**config.mk**
```make
export PLATFORM = ihp-sg13g2
export DESIGN_NAME = tick_timer_flat
export DESIGN_NICKNAME = d
export VERILOG_FILES = /design/src/rtl/tick_timer_if.sv /design/src/rtl/tick_timer.sv /design/src/flat_wrapper.sv
export SDC_FILE = /design/constraint.sdc
export NUM_CORES = 1
export LEC_CHECK = 0
export ABC_AREA = 0
export BUFFER_PORTS_ARGS = -buffer_cell sg13g2_buf_2
export CAP_MARGIN = 20
export CORE_MARGIN = 17
export CORE_UTILIZATION = 47
export CTS_CLUSTER_SIZE = 4
export DETAILED_ROUTE_END_ITERATION = 8
export HOLD_SLACK_MARGIN = 0.08
export PLACE_DENSITY = 0.68
export REMOVE_ABC_BUFFERS = 1
export SLEW_MARGIN = 25
export SYNTH_ARGS = -nofsm -noshare
export SYNTH_HDL_FRONTEND = slang
export SYNTH_SLANG_ARGS = --single-unit
```
**constraint.sdc**
```tcl
create_clock -name clk -period 2.77 [get_ports clk]
set_input_delay 0.277 -clock clk [delete_from_list [all_inputs] [get_ports clk]]
set_output_delay 0.277 -clock clk [all_outputs]
set_load 0.03 [all_outputs]
```
**src/rtl/tick_timer_if.sv**
```systemverilog
// Control/status bundle between the core and the tick timer.
// The master modport drives the controls; the slave modport is the timer itself.
interface tick_timer_if #(
  parameter int unsigned WIDTH = 32
);
  logic             start;
  logic             stop;
  logic             periodic;
  logic [WIDTH-1:0] period;
  logic             irq_clear;
  logic [WIDTH-1:0] count;
  logic             running;
  logic             match;
  logic             irq;

  modport master (
    output start, stop, periodic, period, irq_clear,
    input  count, running, match, irq
  );

  modport slave (
    input  start, stop, periodic, period, irq_clear,
    output count, running, match, irq
  );
endinterface

```
**src/rtl/tick_timer.sv**
```systemverilog
// Interval timer counting synchronized rising edges of the divided clock.
// Supports one-shot and periodic modes with a registered match pulse and sticky irq.
module tick_timer #(
  parameter int unsigned WIDTH       = 32,
  parameter int unsigned SYNC_STAGES = 2
) (
  input  logic         clk,
  input  logic         reset_n,
  input  logic         tick_clk_in,
  tick_timer_if.slave  bus
);

  typedef enum logic [1:0] {StIdle, StRun, StDone} state_e;

  logic [SYNC_STAGES-1:0] sync_q;
  logic                   edge_q;
  logic                   sync_out;
  logic                   tick;

  state_e           state_q, state_d;
  logic [WIDTH-1:0] count_q, count_d;
  logic [WIDTH-1:0] period_q, period_d;
  logic             periodic_q, periodic_d;
  logic             match_q, match_d;
  logic             irq_q, irq_d;
  logic             last_tick;

  // tick_clk_in is asynchronous to clk, so it is only ever used after the synchronizer.
  assign sync_out = sync_q[SYNC_STAGES-1];
  assign tick     = sync_out & ~edge_q;

  always_ff @(posedge clk or negedge reset_n) begin
    if (!reset_n) begin
      sync_q <= '0;
      edge_q <= 1'b0;
    end else begin
      sync_q <= {sync_q[SYNC_STAGES-2:0], tick_clk_in};
      edge_q <= sync_out;
    end
  end

  // A zero period disables the compare so the counter free-runs.
  assign last_tick = (period_q != '0) && (count_q == period_q - WIDTH'(1));

  always_comb begin
    state_d    = state_q;
    count_d    = count_q;
    period_d   = period_q;
    periodic_d = periodic_q;
    match_d    = 1'b0;
    irq_d      = irq_q & ~bus.irq_clear;

    if (bus.stop) begin
      state_d = StIdle;
    end else if (bus.start) begin
      state_d    = StRun;
      count_d    = '0;
      period_d   = bus.period;
      periodic_d = bus.periodic;
    end else if (state_q == StRun && tick) begin
      if (last_tick) begin
        match_d = 1'b1;
        irq_d   = 1'b1;  // a set beats a coincident clear
        if (periodic_q) begin
          count_d  = '0;
          period_d = bus.period;
        end else begin
          count_d = period_q;
          state_d = StDone;
        end
      end else begin
        count_d = count_q + WIDTH'(1);
      end
    end
  end

  always_ff @(posedge clk or negedge reset_n) begin
    if (!reset_n) begin
      state_q    <= StIdle;
      count_q    <= '0;
      period_q   <= '0;
      periodic_q <= 1'b0;
      match_q    <= 1'b0;
      irq_q      <= 1'b0;
    end else begin
      state_q    <= state_d;
      count_q    <= count_d;
      period_q   <= period_d;
      periodic_q <= periodic_d;
      match_q    <= match_d;
      irq_q      <= irq_d;
    end
  end

  assign bus.count   = count_q;
  assign bus.running = (state_q == StRun);
  assign bus.match   = match_q;
  assign bus.irq     = irq_q;

endmodule

```
**src/flat_wrapper.sv**
```systemverilog
// flat-port wrapper written by rule: the top's interface ports become plain ports
module tick_timer_flat 
#(
  parameter int unsigned WIDTH       = 32,
  parameter int unsigned SYNC_STAGES = 2
)
  (clk, reset_n, tick_clk_in, bus_start, bus_stop, bus_periodic, bus_period, bus_irq_clear, bus_count, bus_running, bus_match, bus_irq);
  tick_timer_if #(.WIDTH(WIDTH)) bus_i ();
  input  logic clk;
  input  logic reset_n;
  input  logic tick_clk_in;
  input wire logic [$bits(bus_i.start)-1:0] bus_start;
  input wire logic [$bits(bus_i.stop)-1:0] bus_stop;
  input wire logic [$bits(bus_i.periodic)-1:0] bus_periodic;
  input wire logic [$bits(bus_i.period)-1:0] bus_period;
  input wire logic [$bits(bus_i.irq_clear)-1:0] bus_irq_clear;
  output wire logic [$bits(bus_i.count)-1:0] bus_count;
  output wire logic [$bits(bus_i.running)-1:0] bus_running;
  output wire logic [$bits(bus_i.match)-1:0] bus_match;
  output wire logic [$bits(bus_i.irq)-1:0] bus_irq;
  assign bus_i.start = bus_start;
  assign bus_i.stop = bus_stop;
  assign bus_i.periodic = bus_periodic;
  assign bus_i.period = bus_period;
  assign bus_i.irq_clear = bus_irq_clear;
  assign bus_count = bus_i.count;
  assign bus_running = bus_i.running;
  assign bus_match = bus_i.match;
  assign bus_irq = bus_i.irq;
  tick_timer #(.WIDTH(WIDTH), .SYNC_STAGES(SYNC_STAGES)) u_core (.clk(clk), .reset_n(reset_n), .tick_clk_in(tick_clk_in), .bus(bus_i));
endmodule
```
# After elaboration in Yosys (flattened, before gate mapping)
# Cells that the tools add are included.
dict set report op_classes {
  n_addsub 2
  multipliers 0
  n_div 0
  order_cmp 0
  n_eq_ne 3
  shifts 0
  n_mux 21
  bitwise 5
  n_reduce_logical 12
}
# operator n
set ops {}
lappend ops {{$mux 32} 8}
lappend ops {{$add 32x1->32 const B} 1}
lappend ops {{$eq 32x32->1} 1}
lappend ops {{$reduce_bool 32->1} 1}
lappend ops {{$sub 32x1->32 const B} 1}
lappend ops {{$mux 2} 5}
lappend ops {{$mux 1} 8}
lappend ops {{$reduce_bool 2->1} 3}
lappend ops {{$reduce_bool 3->1} 2}
lappend ops {{$reduce_and 2->1} 2}
lappend ops {{$reduce_and 4->1} 1}
lappend ops {{$ne 3x3->1 const B} 1}
lappend ops {{$not 1->1} 3}
lappend ops {{$reduce_and 3->1} 1}
lappend ops {{$and 1x1->1} 2}
lappend ops {{$eq 2x1->1 const B} 1}
lappend ops {{$logic_and 1x1->1} 2}
dict set report word_totals {
  ff_bits 72
  latchBits 0
  ram_bits 0
  mem_bits_ro 0
  inputBits 39
  output_inout_bits 35
  n_memories 0
}

# Logic depth before layout (Yosys ltp)
# Gate-level depths: netlist (run 1).
dict set report logic_depth {
  ltp_word 7
  depth_mapped 15
  ltp_nobuf 9
}

# Worst setup path before layout (run 1)
# Ideal clock, no wire load.
dict set report synth_path {
  path_kind {register to register}
  start {register u_core.period_q[0]}
  end {register u_core.period_q[11]}
  setup_ps 122
  t_arrival_ps 1946
  required_time_ps 2648
  setup_slack_ps 702
  path_stages_with_launch 15
  n_path_buf 5
  synth_period_minus_slack_ps 2068
  cell_sequence {dfrbpq_1 -> buf_16 -> nor4_2 -> and3_1 -> buf_8 -> buf_16 -> nand3_1 -> a22oi_1 -> and4_1 -> and4_1 -> buf_8 -> a21oi_2 -> nor2_2 -> buf_8 -> mux2_1}
}
dict set report synth_between {
  elab_chain_len 5
  elab_cells_between_ends 6
}
# item line_no
set synth_lines {}
lappend synth_lines {{start, declared} tick_timer.sv:22} ;# logic [WIDTH-1:0] period_q, period_d;
lappend synth_lines {{start signal, assigned} tick_timer.sv:88} ;# period_q <= period_d;
lappend synth_lines {{$sub 32x1->32} tick_timer.sv:43} ;# assign last_tick = (period_q != '0) && (count_q == period_q - WIDTH'(1));
lappend synth_lines {{$eq 32x32->1} tick_timer.sv:43}
lappend synth_lines {{$logic_and 1x1->1 (*)} tick_timer.sv:43}
lappend synth_lines {{$reduce_bool 2->1 (no line) (*)} -}
lappend synth_lines {{$reduce_and 4->1 (no line) (*)} -}
# Every way passes the cells marked *; elsewhere a longest branch is shown, timed or not.
# A chain may end at the register's enable or synchronous reset.

# Final worst setup path (run 1)
dict set report layout_path {
  start {register u_core.period_q[5]}
  end {register u_core.count_q[23], in the netlist u_core.bus.count[23]}
}
dict set report layout_between {
  elab_chain_len 6
  elab_cells_between_ends 7
}
# item line_no
set layout_lines {}
lappend layout_lines {{$sub 32x1->32} tick_timer.sv:43}
lappend layout_lines {{$eq 32x32->1} tick_timer.sv:43}
lappend layout_lines {{$logic_and 1x1->1 (*)} tick_timer.sv:43}
lappend layout_lines {{$mux 32 (*)} tick_timer.sv:61} ;# if (last_tick) begin
lappend layout_lines {{$mux 32 (*)} tick_timer.sv:60} ;# end else if (state_q == StRun && tick) begin
lappend layout_lines {{$mux 32 (*)} tick_timer.sv:55} ;# end else if (bus.start) begin
lappend layout_lines {{end signal, assigned} tick_timer.sv:87} ;# count_q <= count_d;
lappend layout_lines {{end, declared} tick_timer.sv:21} ;# logic [WIDTH-1:0] count_q, count_d;
# Every way passes the cells marked *; elsewhere a longest branch is shown, timed or not. The select of a mux whose other input is x is not followed.

==> results of run 1 <==
==> metrics by stage <==
step                cell area [sq um]  power, mW    util  TNS (ns)
CTS                              9858      2.600  0.5240         0
global placement                 9406      1.848  0.5000         0
finish                           9905      2.585  0.5265         0
global route                     9905      2.686  0.5265         0
floorplan                        8377      1.742       -    -1.460
detailed placement               9406      1.857  0.5000         0
==> placed cells by master (no fill, tap or decap), types with 4 or more instances in the layout <==
cell       n
o21ai_1   37
dfrbpq_1  72
nand2_1   24
mux2_1    47
nor2b_1    7
nand2b_1  15
and3_1     6
buf_8     18
nor3_1    15
nand4_1   11
and2_1    12
buf_1     39
nand3_1   25
a221oi_1   5
or3_1      7
inv_1     47
xor2_1    18
a21o_1     6
nor4_2     4
nor2_1    44
or2_1     11
buf_2     77
or4_1      6
and4_1     5
xnor2_1   16
a22oi_1   29
nor4_1    24
a21oi_1   36
==> timing repair <==
item / 4_1_cts / 5_1_grt
endpoints found under the hold margin: 1 / 2
setup endpoints to repair: 0 / 11
setup buffers: 0 / 1
hold buffers: 1 / 2
==> worst min path at each step <==
stage	from	to	slack (ns)	depth (start not counted)
after floorplan	u_core.sync_q[0]$_DFF_PN0_	u_core.sync_q[1]$_DFF_PN0_	0.18	0
after global placement	u_core.sync_q[0]$_DFF_PN0_	u_core.sync_q[1]$_DFF_PN0_	0.19	0
after detailed placement	u_core.sync_q[0]$_DFF_PN0_	u_core.sync_q[1]$_DFF_PN0_	0.19	0
after CTS	bus_period[12]	u_core.period_q[12]$_DFFE_PN0P_	0.1	2
after global routing	bus_periodic	u_core.periodic_q$_DFFE_PN0P_	0.08	2
final	bus_period[3]	u_core.period_q[3]$_DFFE_PN0P_	0.13	2
==> kinds of logic (layout without fill, tap and decap cells) <==
group / Yosys count / after routing / share of synthesized area
buf+inv: 94 / 186 / 0.09730
xor+xnor: 34 / 34 / 0.05457
compound gates: 114 / 114 / 0.1261
mux: 47 / 47 / 0.09429
simple gates: 223 / 223 / 0.2377
flops: 72 / 72 / 0.3900
==> sequential cells by signal (all words and copies together) (netlist names) <==
name / count
u_core.sync_q: 2
u_core.state_q: 2
u_core.period_q: 32
u_core.bus.count: 32
u_core.periodic_q: 1
u_core.bus.irq: 1
u_core.bus.match: 1
u_core.edge_q: 1
==> power by group through the flow <==
stage	logic, mW	clock network, mW	registers (mW)
2_1_floorplan	0.189	0	1.55
3_3_place_gp	0.280	0	1.57
3_5_place_dp	0.285	0	1.57
4_1_cts	0.288	0.756	1.56
5_1_grt	0.322	0.795	1.57
6_report	0.290	0.737	1.56
==> routing by layer <==
| metal | global-route usage | vias up | routed length (um) |
|---|---|---|---|
| Metal1 | - | 2293 | - |
| Metal2 | 0.2370 | 2063 | 10300 |
| Metal3 | 0.1376 | 127 | 8196 |
| Metal4 | 0 | 3 | 663 |
| Metal5 | 0 | - | 34 |
==> final cells by class <==
class                           instances  area, sq um  area share
Clock buffer                           17        391.9     0.03957
Clock inverter                          8        43.55    0.004396
Inverter                               39        212.3     0.02143
Multi-Input combinational cell        418         4638      0.4682
Sequential cell                        72         3527      0.3561
Timing Repair Buffer                  122         1092      0.1103
==> impl_metrics.json, run 1 <==
{
  "status": "complete, but fails checks",
  "violations": "fanout limit",
  "syn_area_sq_um": 9045,
  "grt_overflow": 0,
  "pwr-share-comb": 0.112,
  "layout_setup_ws_ns": 0.2891,
  "grt_usage": 0.09085,
  "rsz0062_at_grt": "no",
  "whs_ns": 0.1281,
  "vias_per_cell": 6.636,
  "worst-path-buf-inv": 3,
  "crit_slowest_cell": "nor4_2",
  "fillerInstances": 1117,
  "r2r_start": "u_core.period_q[5]$_DFFE_PN0P_",
  "finalSetupViolations": 0,
  "cp-start-kind": "flop",
  "numCtsBuffers": 17,
  "grt_pass1_wl_mm": 30.63,
  "clock_path_buffers": 2,
  "die_w_um": 172.7,
  "grt_max_degree": 17,
  "ys_ff_latch": 72,
  "clk_pin_slew_worst_paths_ns": 0.03,
  "cts-root-buf": "buf_4",
  "clock_latency_ns": 0.34,
  "end_kind": "flop",
  "reg2reg_depth": 12,
  "antenna_cells": 0,
  "cts_sinks": 72,
  "place_ws_ns": 0.2572,
  "worst_pin_slew_ns": 0.4165,
  "worstSetupEndpoint": "u_core.bus.count[23]$_DFFE_PN0P_",
  "fin_crit_sh": 0.8956,
  "grt_pass1_vias": 4536,
  "yosys-top-cells-area": "dfrbpq_1, mux2_1, o21ai_1",
  "drive_gt1_frac": 0.1568,
  "synthDistinctLibCells": 34,
  "path_depth": 12,
  "first_iter_violations": 355,
  "first_pass_iters": 5,
  "initial_utilization": 0.4808,
  "drv_cap": 0,
  "drtAntennaViolNets": 0,
  "placed_cells": 647,
  "worst_r2r_endpoint": "u_core.bus.count[23]$_DFFE_PN0P_",
  "slowest_delay_ns": 0.31,
  "hp-class": "in -> reg",
  "synthFlopType": "dfrbpq_1",
  "r2r_slack_ns": 0.29,
  "peakVddDrop_uv": 3147,
  "ctsResizeCount": 0,
  "p_switching_mw": 0.5147,
  "cts_tree": "done",
  "slew_viol_final": 0,
  "die_area_sq_um": 29830,
  "cp.arrival_ns": 2.69,
  "synth.avg_cell_area_sq_um": 15.49,
  "synthCells": 584,
  "critPathLaunch": "u_core.period_q[5]$_DFFE_PN0P_",
  "power_per_cell_area_nw_per_um2": 261.0,
  "fin_cells": 676,
  "leakagePower_nw": 600.1,
  "synthTopCellsByCount": "dfrbpq_1, mux2_1, nor2_1",
  "drv_fanout": 1,
  "core_area_sq_um": 18810,
  "dpl.hpwl_mm": 15.14,
  "final_nets": 709,
  "p_int_mw": 2.070,
  "sw_frac_of_total": 0.1991,
  "fmax_mhz": 403.1,
  "syn_to_final_growth_pct": 9.509,
  "remaining_drc_errors": 0,
  "worst-setup-path-type": "reg -> reg",
  "yosysMostFrequentCell": "dfrbpq_1",
  "ys_seq_area_frac": 0.3900,
  "routed_wl_mm": 19.19,
  "synth_top_area_frac": 0.3900,
  "detail_route.wl_per_cell_um": 28.39,
  "crit_path_frequent_cell": "a21oi_1",
  "htree_num_levels": 4,
  "gp_congestion": 0.4887,
  "crit_chain": "nor4_2 -> and3_1 -> buf_1 -> a21oi_1 -> nor4_1 -> a21oi_1 -> and4_1 -> a21oi_1 -> buf_2 -> buf_1 -> a21oi_1 -> o21ai_1",
  "synth-warning-count": 1,
  "fp-row-count": 36,
  "synth.largest_area_cell": "dfrbpq_1",
  "cp_max_fo": 8,
  "io_pins": 74,
  "p_seq_frac": 0.603,
  "slew_headroom": 0.8339,
  "io_buffers": 73,
  "die_y_um": 172.7,
  "period_minus_slack_ns": 2.481,
  "antenna_found_initial": 0,
  "cpLargestDelayFamily": "simple AND/OR/NAND/NOR gates",
  "taps": 0,
  "required_ns": 2.97,
  "hold_viol": 0,
  "vias": 4486,
  "fin_skew_ns": 0.005967,
  "pwr-share-clk": 0.285
}
(Power assumes the default switching activity.)
==> run 2: changes to the inputs <==
Settings changed: CTS_BUF_LIST from default to sg13g2_buf_8.
==> impl_metrics.json, run 2 (synthesized netlist as in run 1, its figures left out) <==
{
  "drtAntennaViolNets": 0,
  "pwr-share-clk": 0.288,
  "cts-root-buf": "buf_8",
  "fillerInstances": 1119,
  "detail_route.wl_per_cell_um": 28.54,
  "postPlaceCellArea_sq_um": 9406,
  "fin_crit_sh": 0.9076,
  "antenna_cells": 0,
  "layout_commonest_cell": "buf_2",
  "end_kind": "flop",
  "grtUsagemetal2": 0.2370,
  "worst-setup-path-type": "reg -> reg",
  "syn_to_final_growth_pct": 9.067,
  "vias": 4467,
  "multi_input_area_sq_um": 4638,
  "fin_cells": 673,
  "area.sequential_sq_um": 3527,
  "routed_wl_mm": 19.21,
  "sw_frac_of_total": 0.1984,
  "status": "complete, but fails checks",
  "initial_utilization": 0.4808,
  "final_area_sq_um": 9865,
  "htree_num_levels": 4,
  "grt_max_degree": 17,
  "hp-class": "in -> reg",
  "rsz0062_at_grt": "no",
  "io_buffers": 73,
  "finalSetupViolations": 0,
  "final_nets": 706,
  "placed_cells": 647,
  "ctsHoldBuffers": 0,
  "p_int_mw": 2.080,
  "cp-start-kind": "flop",
  "core_area_sq_um": 18810,
  "period_minus_slack_ns": 2.514,
  "grt_pass1_vias": 4530,
  "cp.arrival_ns": 2.61,
  "io_pins": 74,
  "gp_congestion": 0.4887,
  "pwr-share-comb": 0.111,
  "power_per_cell_area_nw_per_um2": 263.1,
  "required_ns": 2.87,
  "peakVddDrop_uv": 3135,
  "p_switching_mw": 0.5149,
  "tns_ns": 0,
  "grt_busiest_layer": "Metal2",
  "grt_pass1_wl_mm": 30.61,
  "numCtsBuffers": 17,
  "drv_fanout": 1,
  "slew_viol_final": 0,
  "cts_tree": "done",
  "grt_overflow": 0,
  "mostFrequentLayoutCells": "buf_2, dfrbpq_1, mux2_1, inv_1, nor2_1",
  "leakagePower_nw": 602.1,
  "p_seq_frac": 0.601,
  "fmax_mhz": 397.7,
  "fin_skew_ns": 0.005575,
  "remaining_drc_errors": 0,
  "cp_max_fo": 8,
  "clock_path_buffers": 2,
  "die_area_sq_um": 29830,
  "cts_sinks": 72,
  "die_y_um": 172.7,
  "clk_pin_slew_worst_paths_ns": 0.03,
  "taps": 0,
  "antenna_found_initial": 0,
  "hold_viol": 0,
  "final_core_util": 0.5244,
  "drive_gt1_frac": 0.1575,
  "slew_headroom": 0.8343,
  "violations": "fanout limit",
  "grt_usage": 0.09082,
  "die_w_um": 172.7,
  "first_pass_iters": 4,
  "worst_pin_slew_ns": 0.4154,
  "drv_cap": 0,
  "fp-row-count": 36,
  "metal3_usage": 0.1375,
  "clock_latency_ns": 0.23,
  "vias_per_cell": 6.637,
  "dpl.hpwl_mm": 15.14,
  "first_iter_violations": 358,
  "grt_util_metal4": 0
}
[run 2: final timing paths]
check	startpoint	to	slack, ns	cells past startpoint
max	u_core.period_q[5]$_DFFE_PN0P_	u_core.bus.count[24]$_DFFE_PN0P_	0.26	12
min	tick_clk_in	u_core.sync_q[0]$_DFF_PN0_	0.14	1
max reg2reg	u_core.period_q[5]$_DFFE_PN0P_	u_core.bus.count[24]$_DFFE_PN0P_	0.26	12
min reg2reg	u_core.sync_q[0]$_DFF_PN0_	u_core.sync_q[1]$_DFF_PN0_	0.20	0
max in group asynchronous	reset_n	u_core.bus.count[14]$_DFFE_PN0P_	1.76	4
min in group asynchronous	reset_n	u_core.bus.count[30]$_DFFE_PN0P_	0.28	1
[run 2: power by group through the flow]
stage	sequential [mW]	clock [mW]	combinational, mW
2_1_floorplan	1.55	0	0.189
3_3_place_gp	1.57	0	0.280
3_5_place_dp	1.57	0	0.285
4_1_cts	1.56	0.763	0.287
5_1_grt	1.57	0.802	0.319
6_report	1.56	0.747	0.288
[run 2: worst max-delay path, stage by stage, from the launching register on]
cell      delay [ns]
dfrbpq_1        0.24
nor4_2          0.32
and3_1          0.24
buf_1           0.17
a21oi_1         0.09
nor4_1          0.25
a21oi_1         0.08
and4_1          0.18
a21oi_1         0.27
buf_2           0.24
buf_1           0.13
a21oi_1         0.07
o21ai_1         0.09
[run 2: final cells by class]
class | instances | area share
clock inverter | 8 | 0.004414
multi-input combinational | 418 | 0.4701
timing repair buffer | 119 | 0.1058
inverter | 39 | 0.02152
clock buffer | 17 | 0.04065
sequential | 72 | 0.3575
[run 2: repair_timing]
item	in CTS	in global routing
resized for setup	0	0
endpoints found under the setup margin	0	11
hold endpoints to repair	0	0
setup buffers	0	1
[run 2: per-layer routing]
metal / wire length (um) / up-vias
Metal5: 14 / -
Metal3: 8216 / 123
Metal1: - / 2286
Metal2: 10260 / 2056
Metal4: 715 / 2
[run 2: through the flow]
stage | hold slack, ns | power, mW | worst slack, ns
3_5_place_dp | 0.1930 | 1.857 | 0.2572
2_1_floorplan | 0.1836 | 1.742 | -0.05631
6_report | 0.1400 | 2.595 | 0.2558
3_3_place_gp | 0.1851 | 1.848 | 0.3644
5_1_grt | 0.09586 | 2.693 | 0.04937
4_1_cts | 0.1173 | 2.609 | 0.2455
